<file path="src/rtl/demux_scan_driver.sv">
// rtl/demux_scan_driver.sv - buffers a 16-bit word and scans it onto a 1-to-16 demux select/data pair
module demux_scan_driver #(
    parameter int DWELL = 1,
    parameter int DW_W  = 4
) (
    input  logic        clock,
    input  logic        reset,
    input  logic [15:0] word,
    input  logic        dav,
    output logic        rfd,
    output logic        x0,
    output logic [3:0]  b3_b0,
    output logic        busy,
    output logic        done
);

    // A dwell of zero would give no visible channel, so it behaves as one cycle.
    localparam int              DW_EFF   = (DWELL < 1) ? 1 : DWELL;
    localparam logic [DW_W-1:0] CNT_LOAD = DW_W'(DW_EFF - 1);
    localparam logic [DW_W-1:0] CNT_ONE  = DW_W'(1);

    localparam logic [1:0] ST_IDLE = 2'd0;
    localparam logic [1:0] ST_SCAN = 2'd1;
    localparam logic [1:0] ST_END  = 2'd2;

    logic [1:0]      state;
    logic [15:0]     data_buf;
    logic [DW_W-1:0] cnt;
    logic [3:0]      next_sel;

    // Channel that follows the one currently presented; only used before channel 15.
    always_comb begin
        next_sel = b3_b0 + 4'd1;
    end

    // Handshake, scan sequencing and all registered outputs; x0 and b3_b0 always move together.
    always_ff @(posedge clock or posedge reset) begin
        if (reset) begin
            state    <= ST_IDLE;
            rfd      <= 1'b1;
            x0       <= 1'b0;
            b3_b0    <= 4'd0;
            busy     <= 1'b0;
            done     <= 1'b0;
            data_buf <= 16'd0;
            cnt      <= '0;
        end else begin
            case (state)
                ST_IDLE: begin
                    if (dav) begin
                        data_buf <= word;
                        b3_b0    <= 4'd0;
                        x0       <= word[0];
                        cnt      <= CNT_LOAD;
                        rfd      <= 1'b0;
                        busy     <= 1'b1;
                        state    <= ST_SCAN;
                    end
                end
                ST_SCAN: begin
                    if (cnt != '0) begin
                        cnt <= cnt - CNT_ONE;
                    end else if (b3_b0 != 4'd15) begin
                        b3_b0 <= next_sel;
                        x0    <= data_buf[next_sel];
                        cnt   <= CNT_LOAD;
                    end else begin
                        x0    <= 1'b0;
                        b3_b0 <= 4'd0;
                        busy  <= 1'b0;
                        done  <= 1'b1;
                        state <= ST_END;
                    end
                end
                ST_END: begin
                    done <= 1'b0;
                    // A dav still held from the last accept must drop before another word is taken.
                    if (!dav) begin
                        rfd   <= 1'b1;
                        state <= ST_IDLE;
                    end
                end
                default: begin
                    rfd   <= 1'b1;
                    x0    <= 1'b0;
                    b3_b0 <= 4'd0;
                    busy  <= 1'b0;
                    done  <= 1'b0;
                    state <= ST_IDLE;
                end
            endcase
        end
    end

endmodule

</file>
<file path="config.mk">
export PLATFORM = ihp-sg13g2
export DESIGN_NAME = demux_scan_driver
export DESIGN_NICKNAME = d
export VERILOG_FILES = /design/src/rtl/demux_scan_driver.sv
export SDC_FILE = /design/constraint.sdc
export NUM_CORES = 1
export LEC_CHECK = 0
export ABC_AREA = 1
export BUFFER_PORTS_ARGS = -buffer_cell sg13g2_buf_2
export CAP_MARGIN = 20
export CORE_UTILIZATION = 25
export DETAILED_ROUTE_END_ITERATION = 10
export PLACE_DENSITY = 0.54
export SKIP_CTS_REPAIR_TIMING = 1
export SYNTH_ARGS = -nofsm -noshare
export SYNTH_HDL_FRONTEND = slang
export SYNTH_SLANG_ARGS = --single-unit
</file>
<file path="constraint.sdc">
create_clock -name clock -period 1.3 [get_ports clock]
set_clock_uncertainty 0.1 [all_clocks]
set_input_delay 0.26 -clock clock [delete_from_list [all_inputs] [get_ports clock]]
set_output_delay 0.26 -clock clock [all_outputs]
set_load 0.005 [all_outputs]
</file>
---- Word level (Yosys, flattened, before mapping) ----
Cells that the tools add are included.
operators by class
  $add $sub $neg .......................... 2
  $lt $le $gt $ge ......................... 1
  shift operators ......................... 0
  mux-type cells .......................... 28
  equal/unequal tests ..................... 8
  bitwise operators ....................... 3
  multipliers ............................. 0
  reduce and logical (&&, ||, !) cells .... 10
  div/mod/pow operators ................... 0
operators with widths
  cell                                                         number
  2-to-1 mux 4 bit                                             5
  case mux 4 bit (3 select lines)                              1
  AND reduction 3 bit                                          4
  2-to-1 mux 1 bit                                             11
  case mux 1 bit (3 select lines)                              3
  2-to-1 mux 2 bit                                             4
  != test 2 bit (second input constant)                        4
  case mux 4 bit (2 select lines)                              1
  AND reduction 4 bit                                          2
  case mux 2 bit (3 select lines)                              1
  less-than comparator 4 x 5 -> 1 bit (second input constant)  1
  adder 4 x 1 -> 4 bit (second input constant)                 1
  binary-select mux 1 bit (select 4 bit)                       1
  != test 4 bit (second input constant)                        1
  nonzero test 4 bit                                           1
  subtractor 4 x 1 -> 4 bit (second input constant)            1
  != test 3 bit (second input constant)                        1
  NOT 1 bit                                                    3
  == test 2 x 1 -> 1 bit (second input constant)               1
  == test 2 bit (second input constant)                        1
  logical NOT 2 bit                                            1
  case mux 1 bit (2 select lines)                              1
  AND reduction 2 bit                                          1
  nonzero test 2 bit                                           1
word-level totals
  latch bits .............................. 0
  memories kept ........................... 0
  output and inout port bits .............. 8
  ROM bits ................................ 0
  bits of input ports ..................... 19
  register bits after elaboration ......... 30
  word-level logic and storage cells ...... 60
  bits in writable memories ............... 0

---- Logic depth before layout (Yosys ltp) ----
Gate-level depths: netlist of the first run.
  depth after elaboration ................. 6
  mapped depth ............................ 10
  gate-level depth less buffers ........... 9

---- Least setup slack after synthesis of the first run ----
OpenSTA, ideal clock, no wires.
  path type ............................... reg2reg
  start ................................... register cnt[0]
  end ..................................... register b3_b0[1]
  arrival ................................. 0.738 ns
  slack ................................... 0.334 ns
  data required time ...................... 1.073 ns
  buffers on the path ..................... 0
  setup time .............................. 0.127 ns
  clock period less this slack ............ 0.966 ns
  cell stages (with the launch flop) ...... 8
  cells stage by stage .................... dfrbpq_1 nor3_2 a21oi_2 inv_2 nand2_2 inv_4 nand4_1 o21ai_1
on the way
  longest elaborated chain between the ends .. 3
RTL lines
  what                           line  text
  start, declared                28    logic [DW_W-1:0] cnt;
  start signal, assigned         62    cnt <= cnt - CNT_ONE;
  nonzero test 4 bit             61    if (cnt != '0) begin
  != test 2 bit (no line)        n/a
  AND reduction 3 bit (no line)  n/a
  end signal, assigned           64    b3_b0 <= next_sel;
  end, declared                  12    output logic [3:0] b3_b0,
Every way passes these cells.
A chain may end at the register's enable or synchronous reset.

---- Worst setup path in the final report of the first run ----
  start ................................... register b3_b0[0]
  end ..................................... register cnt[1]
on the way
  longest elaborated chain between the ends .. 3
RTL lines
  what                           line  text
  != test 4 bit                  63    end else if (b3_b0 != 4'd15) begin
  != test 3 bit (no line)        n/a
  AND reduction 3 bit (no line)  n/a
Every way passes these cells.

==> results.yml, run 1 <==
setup_path:
  ff2ff_setup_slack_ns: 0.17
  reg2reg_from: "b3_b0[0]"
  critPathLaunch: "b3_b0[0]"
  worstSetupEndpointType: "flip-flop"
  required_ns: 1.29
  worstSetupStartpointType: "flip-flop"
  crit_path_max_fanout: 7
  critPathArrivalTime_ns: 1.12
  reg2reg_to: "cnt[1]"
  reg2reg_depth: 6
  path_class: "reg2reg"
clocking:
  cts_htree_levels: 3
  clock-sinks: 30
  cts_tree: "built"
  clockBufferDepth: 2
  clk_latency_ns: 0.22
  cts_root_buf: "buf_4"
  clkTransAtPathRegs_ns: 0.04
  cts_buffers: 9
grt:
  gr-usage-metal2_pct: 8.62
  grt_max_degree: 9
  grt_pass1_vias: 1212
  metal3_usage_pct: 6.51
  grtUsagemetal4_pct: 0
  grt-busiest-layer: "Metal2"
  antenna_found_initial: 0
  grt_pass1_wl_um: 7350
  gr-total-overflow: 0
  grt_usage_pct: 3.73
final_layout:
  multi_input_area_um2: 1010
  stdcell_area_um2: 3130
  num-fill-cells: 689
  diodes: 0
  nets: 218
  layout.cells.non_filler: 199
  drive_above_1_share_pct: 26.6
  areaGrowthSynthToFinish_pct: 17.6
  register_area_um2: 1470
floorplanning:
  die_y_um: 138
  std_cell_rows: 26
  start_util_pct: 26.4
  ios: 27
  dieArea_um2: 19100
  die_x_um: 138
  core_area_um2: 10100
  taps: 0
sta:
  maxSlewHeadroom_pct: 92.2
  worstMarginPinSlew_ns: 0.196
  hold_violations: 0
  timing.final.crit_share_pct: 86.9
  max_freq_ghz: 0.885
  final-max-slew-violation-count: 0
  drv_fanout: 0
  setup_viol_count_final: 0
  min_period_ns: 1.13
  tns_ns: 0
  rsz0062_at_grt: "no"
pwr:
  vdd_drop_max_v: 0.00524
  power.leakage_uw: 0.447
  power.density_nw_per_um2: 1050
detailed_routing:
  final_antenna_net_count: 0
  vias: 1086
  wire_per_inst_um: 23.0
  viasPerCell: 5.46
  drt_iter0_markers: 33
  routed_wl_um: 4590
  drc: 0
  first_pass_iters: 4
logic_synthesis:
  synth_top_area_share_pct: 55.2
  synth_comb_area_leader: "simple AND/OR/NAND/NOR gates"
  synth_fp_nets: 173
  syn_avg_cell_area_um2: 17.3
  yosysWarnings: 1
  synthDistinctLibCells: 21
  synth_seq_cells: 30
  synthTopCellsByArea: "dfrbpq_1 (55%), mux2_1 (10%), nand2_1 (7.1%)"
  synthSimpleGateAreaFrac_pct: 19.3
  netlist_area_um2: 2660
  synth_xor_area_share_pct: 0
  yosys.area.top_type: "dfrbpq_1"
  yosysSeqAreaShare_pct: 55.2
  synth_compound_area_share_pct: 8.32
  netlist_instances: 154
  synth_mux_area_share_pct: 10.2
worst_hold_path:
  min-delay-path-class: "in2reg"
  min-delay-start: "word[13]"
  hold_path_depth: 3
  whs_endpoint: "data_buf[13]"
place:
  place_area_um2: 2990
  dp_hpwl_um: 3600
  place.gp.congestion: 0.467
  io_buffers: 26
  dp.cells: 188
outcome:
  outcome: "complete, no violations"
flow_run:
  max-cap-violations: 0
critical path: stages, from the launching register on:
cell and delay, ns:
dfrbpq_1 0.25, nand3_1 0.17, inv_1 0.09, a21oi_2 0.09, nor2_2 0.11, nand2_2 0.09
o21ai_1 0.10
worst max path at each step:
stage / to / slack, ns / cells past startpoint
6_report: cnt[1] / 0.17 / 6
5_1_grt: cnt[1] / 0.03 / 6
4_1_cts: cnt[1] / 0.16 / 6
3_5_place_dp: cnt[2] / 0.18 / 6
3_3_place_gp: cnt[1] / 0.14 / 6
2_1_floorplan: b3_b0[0] / 0.21 / 1
stage by stage:
stage	util (%)	total power, uW	setup slack [ns]	hold WS, ns
4_1_cts	31.0	3340	0.158	0.109
5_1_grt	31.0	3530	0.0260	0.0979
3_3_place_gp	29.6	2850	0.143	0.174
2_1_floorplan	-	2580	0.214	0.162
3_5_place_dp	29.6	2840	0.181	0.178
6_report	31.0	3300	0.170	0.120
cells in the final DEF (no fill, tap or decap), types with 2 or more instances in the layout:
master and count:
o21ai_1 11, mux2_1 15, dfrbpq_1 30, buf_4 10, nand2_1 26, nand3_1 17, nor2b_1 2, buf_1 6
nor2_1 10, nor2_2 2, inv_1 19, buf_8 3, a21oi_1 7, nand2_2 2, a21oi_2 3, inv_4 2
inv_2 2, buf_2 28
where the power goes:
group          switching, uW  internal (uW)
sequential               169           1810
combinational            440            399
clock                    229            257
synth_stat cells:
master	instances
nor2b_1	2
a21oi_2	3
a21oi_1	7
inv_1	17
nor3_2	1
nand4_1	1
nor2_1	10
nand3_1	17
buf_2	2
nor2_2	2
inv_2	2
buf_4	1
o21ai_1	11
inv_4	2
buf_8	1
nor3_1	1
a221oi_1	1
mux2_1	15
nand2_2	2
nand2_1	26
dfrbpq_1	30
kinds of logic (layout without fill, tap and decap cells):
| kind of cell | count (synthesis) | in the layout |
|---|---|---|
| AOI/OAI and AO/OA | 22 | 22 |
| buffers and inverters | 25 | 70 |
| DFF | 30 | 30 |
| muxes | 15 | 15 |
| and+or+nand+nor | 62 | 62 |
flip-flops by register name, summed over array words and instances, names as in the netlist:
signal	cells
busy	1
x0	1
b3_b0	4
data_buf	16
rfd	1
state	2
done	1
cnt	4
routing by layer:
metal / wire length [um] / up-vias
Metal5: 0 / -
Metal4: 34 / 0
Metal1: - / 623
Metal2: 2180 / 459
Metal3: 2370 / 4
cell type report:
| type | count | area share (%) |
|---|---|---|
| Clock buffer | 9 | 4.17 |
| Multi-Input combinational cell | 99 | 32.2 |
| Timing Repair Buffer | 38 | 12.2 |
| Clock inverter | 2 | 0.348 |
| Sequential cell | 30 | 47.0 |
| Inverter | 21 | 4.12 |
Note: power is estimated with default switching activity, not from simulation.
==> run 2: changes to the inputs <==
Settings changed: CTS_BUF_LIST from default to sg13g2_buf_8.
==> run 2 against run 1 <==
Net effect:
- combinational power about the same
- register-to-register slack about the same
- cell area increased by 2.6%
- sequential power about the same
- utilization increased by 0.81 points
- count of clock-buffer cells in the layout unchanged
- worst hold slack improved by 0.053 ns
- critical path depth unchanged
- sequential share of layout area decreased by 1.2 points
- highest routed layer unchanged
==> results.yml, run 2 (synthesis results as in run 1) <==
outcome:
  outcome: "complete, no violations"
setup_path:
  max_stage_delay_ns: 0.25
  crit_path_max_fanout: 7
  required_ns: 1.24
  path_buf_inv: 1
  cp_slowest_cell: "dfrbpq_1"
  path_cells: "nand3_1 -> inv_1 -> a21oi_2 -> nor2_2 -> nand2_2 -> o21ai_1"
  critPathArrivalTime_ns: 1.06
  path_delay_family: "simple AND/OR/NAND/NOR gates"
  worstSetupStartpointType: "flip-flop"
  worstSetupEndpointType: "flip-flop"
  path_class: "reg2reg"
clocking:
  cts_tree: "built"
  cts_htree_levels: 3
  cts_buffers: 9
  clk_latency_ns: 0.17
  clkTransAtPathRegs_ns: 0.03
  clockBufferDepth: 2
  clock-sinks: 30
  cts_root_buf: "buf_8"
sta:
  rsz0062_at_grt: "no"
  setup_viol_count_final: 0
  worstMarginPinSlew_ns: 0.196
  tns_ns: 0
  fin_hold_ws_ns: 0.173
  final-max-slew-violation-count: 0
  drv_fanout: 0
  timing.final.crit_share_pct: 86.8
  maxSlewHeadroom_pct: 92.2
  min_period_ns: 1.13
  hold_violations: 0
  max_freq_ghz: 0.886
grt:
  grt_pass1_vias: 1218
  grt_max_degree: 9
  grt_pass1_wl_um: 7370
  antenna_found_initial: 0
  gr-total-overflow: 0
  grt_usage_pct: 3.73
floorplanning:
  std_cell_rows: 26
  start_util_pct: 26.4
  die_x_um: 138
  core_area_um2: 10100
  die_y_um: 138
  taps: 0
  dieArea_um2: 19100
  ios: 27
final_layout:
  most-common-layout-cells: "dfrbpq_1 (30), buf_2 (28), nand2_1 (26), inv_1 (19), nand3_1 (17)"
  largest-register: "data_buf"
  stdcell_area_um2: 3210
  register_area_um2: 1470
  nets: 218
  diodes: 0
  multi_input_area_um2: 1010
  largest_register_ff_count: 16
  drive_above_1_share_pct: 26.6
  reg_top3: "data_buf: 16 flops, b3_b0: 4 flops, cnt: 4 flops"
  final_common_cell: "dfrbpq_1"
  num-fill-cells: 684
  areaGrowthSynthToFinish_pct: 20.7
detailed_routing:
  wl_metal4_um: 11
  routed_wl_um: 4570
  final_antenna_net_count: 0
  drc: 0
  vias: 1098
  viasPerCell: 5.52
  wl_metal2_um: 2220
  dr_wl_metal3_um: 2340
  highest_layer: "Metal4"
  wire_per_inst_um: 23.0
  first_pass_iters: 2
  drt_iter0_markers: 44
pwr:
  vdd_drop_max_v: 0.00808
  power.leakage_uw: 0.445
  power.density_nw_per_um2: 1120
place:
  dp_hpwl_um: 3600
  place.gp.congestion: 0.467
  place_area_um2: 2990
  io_buffers: 26
flow_run:
  max-cap-violations: 0
worst_hold_path:
  min-delay-path-class: "in2reg"
-- run 2: changes by cell type in the layout (fill, tap and decap cells not counted) --
| cell | change |
|---|---|
| buf_4 | -9 |
| buf_8 | +9 |
-- run 2: layer usage --
layer   vias up  track usage, %
Metal1      626               -
Metal2      466            8.62
Metal4        0               0
Metal3        6            6.51
Metal5        -               0
-- run 2: final timing paths --
check | start | endpoint | slack [ns] | cells after the start
worst max-delay path | b3_b0[0] | cnt[1] | 0.17 | 6
worst min-delay path | word[13] | data_buf[13] | 0.17 | 3
worst max register to register | b3_b0[0] | cnt[1] | 0.17 | 6
worst min register to register | cnt[3] | cnt[3] | 0.18 | 2
max in group asynchronous | reset | data_buf[1] | 0.54 | 3
min in group asynchronous | reset | data_buf[15] | 0.35 | 2
-- run 2: tightest hold or removal path: stages --
cell,delay (ns)
buf_2,0.05
nor2_1,0.03
a21oi_1,0.03
-- run 2: stage by stage --
stage	utilization, %	setup WS (ns)	power (uW)	std cells
after floorplan	-	0.214	2580	154
after global placement	29.6	0.143	2850	188
after detailed placement	29.6	0.181	2840	188
after CTS	31.8	0.165	3640	199
after global routing	31.8	0.0326	3840	199
final	31.8	0.172	3600	199
-- run 2: cell type report --
cell class | instances | share of cell area (%)
Clock buffer | 9 | 6.61
Clock inverter | 2 | 0.339
Sequential cell | 30 | 45.8
Timing Repair Buffer | 38 | 11.9
Inverter | 21 | 4.01
Multi-Input combinational cell | 99 | 31.4
-- run 2: report_power, final --
group | switching, uW | total, uW | internal (uW)
registers | 169 | 1980 | 1810
clock network | 275 | 787 | 511
logic | 437 | 836 | 399
total | 882 | 3600 | 2720
==> run 3: changes to the inputs <==
Settings changed: CORE_UTILIZATION 25 to 55, MAX_ROUTING_LAYER from default to Metal4, PLACE_DENSITY 0.54 to 0.92.
==> run 3 against run 2 <==
Net effect:
- total power increased by 1.0%
- clock power down 2%
- count of clock-buffer cells in the layout is the same
- critical path depth down 2
- combinational power rose by 6.1%
- largest cell class unchanged
- sequential share of layout area rose by 0.23 points
- non-clock buffer count up 1
- setup slack worse by 0.062 ns
- flip-flop and latch count unchanged
- highest routed layer unchanged
- via count rose by 11%
==> results.yml, run 3 (synthesis results as in run 1) <==
grt:
  antenna_found_initial: 0
  grt_max_degree: 9
  grt_pass1_wl_um: 7700
  grt_usage_pct: 9.27
  grt_pass1_vias: 1281
  gr-total-overflow: 0
final_layout:
  most-common-layout-cells: "dfrbpq_1 (30), buf_2 (28), nand2_1 (26), inv_1 (19), nand3_1 (17)"
  diodes: 0
  layout.cells.non_filler: 200
  nets: 219
  largest-register: "data_buf"
  drive_above_1_share_pct: 25.5
  largest_register_ff_count: 16
  final_util_pct: 67.9
  final_common_cell: "dfrbpq_1"
  areaGrowthSynthToFinish_pct: 20.0
  reg_top3: "data_buf: 16 flops, b3_b0: 4 flops, cnt: 4 flops"
pwr:
  vdd_drop_max_v: 0.00742
  power.leakage_uw: 0.118
  power.density_nw_per_um2: 1140
sta:
  timing.final.crit_share_pct: 91.6
  tns_ns: 0
  rsz0062_at_grt: "no"
  min_period_ns: 1.19
  hold_violations: 0
  fin_hold_ws_ns: 0.175
  maxSlewHeadroom_pct: 91.2
  final-max-slew-violation-count: 0
  drv_fanout: 0
  fin_ws_ns: 0.110
  worstMarginPinSlew_ns: 0.221
  max_freq_ghz: 0.840
  setup_viol_count_final: 0
setup_path:
  reg2reg_depth: 4
  path_cells: "nor2_1 -> nand2_1 -> buf_1 -> mux2_1"
  required_ns: 1.25
  worstSetupStartpointType: "flip-flop"
  worstSetupEndpointType: "flip-flop"
  ff2ff_setup_slack_ns: 0.11
  cp_slowest_cell: "dfrbpq_1"
  reg2reg_from: "state[1]"
  max_stage_delay_ns: 0.22
  critPathArrivalTime_ns: 1.14
  reg2reg_to: "data_buf[9]"
  crit_path_max_fanout: 7
  path_class: "reg2reg"
place:
  dp_hpwl_um: 3670
  place.gp.congestion: 0.573
  dp_slack_ns: 0.157
  dp.cells: 189
  io_buffers: 26
clocking:
  cts_root_buf: "buf_8"
  clkTransAtPathRegs_ns: 0.02
  clk_latency_ns: 0.16
  clock-sinks: 30
  cts_tree: "built"
  clockBufferDepth: 2
  cts_buffers: 9
  cts_htree_levels: 3
detailed_routing:
  viasPerCell: 6.09
  vias: 1218
  drc: 0
  first_pass_iters: 4
  wire_per_inst_um: 23.7
  final_antenna_net_count: 0
  drt_iter0_markers: 74
  routed_wl_um: 4740
floorplanning:
  ios: 27
  core_area_um2: 4700
  start_util_pct: 56.6
  dieArea_um2: 10900
  die_x_um: 105
  die_y_um: 105
  std_cell_rows: 18
  taps: 0
flow_run:
  max-cap-violations: 0
worst_hold_path:
  whs_endpoint: "data_buf[13]"
  min-delay-path-class: "in2reg"
  min-delay-start: "word[13]"
  hold_path_depth: 3
outcome:
  outcome: "complete, no violations"
run 3: worst max-delay path by stage:
stage	startpoint	slack, ns	end
floorplan	reset	0.21	b3_b0[0]
global placement	dav	0.19	x0
detailed placement	state[1]	0.16	data_buf[2]
CTS	state[1]	0.12	data_buf[9]
global route	b3_b0[0]	0.01	x0
finish	state[1]	0.11	data_buf[9]
run 3: area by class of cell:
cell class,instances,area (um2)
inverter,21,129
clock buffer,9,212
multi-input combinational,99,1010
fill,219,1510
timing repair buffer,39,367
sequential,30,1470
clock inverter,2,10.9
run 3: through the flow:
step / cell area [um2] / total power, uW
final: 3200 / 3640
after floorplan: 2660 / 2580
after global placement: 2970 / 2810
after global routing: 3200 / 3840
after CTS: 3200 / 3650
after detailed placement: 2970 / 2850
run 3: metal layers:
metal   GRT usage [%]  up-vias  routed length [um]
Metal5              -        -                   0
Metal4          0.316        0                 182
Metal1              -      626                   -
Metal2           16.8      555                2500
Metal3           10.3       37                2050
run 3: worst max-delay path, delay by kind of cell, from the launching register on:
kind          cells  cell delay, ns
buf+inv           1            0.22
flops             1            0.22
mux               1            0.17
simple gates      2            0.36
run 3: power by group:
part | switching (uW) | total (uW) | internal, uW
Clock | 263 | 774 | 511
Sequential | 168 | 1980 | 1810
Combinational | 487 | 887 | 401
Total | 918 | 3640 | 2720
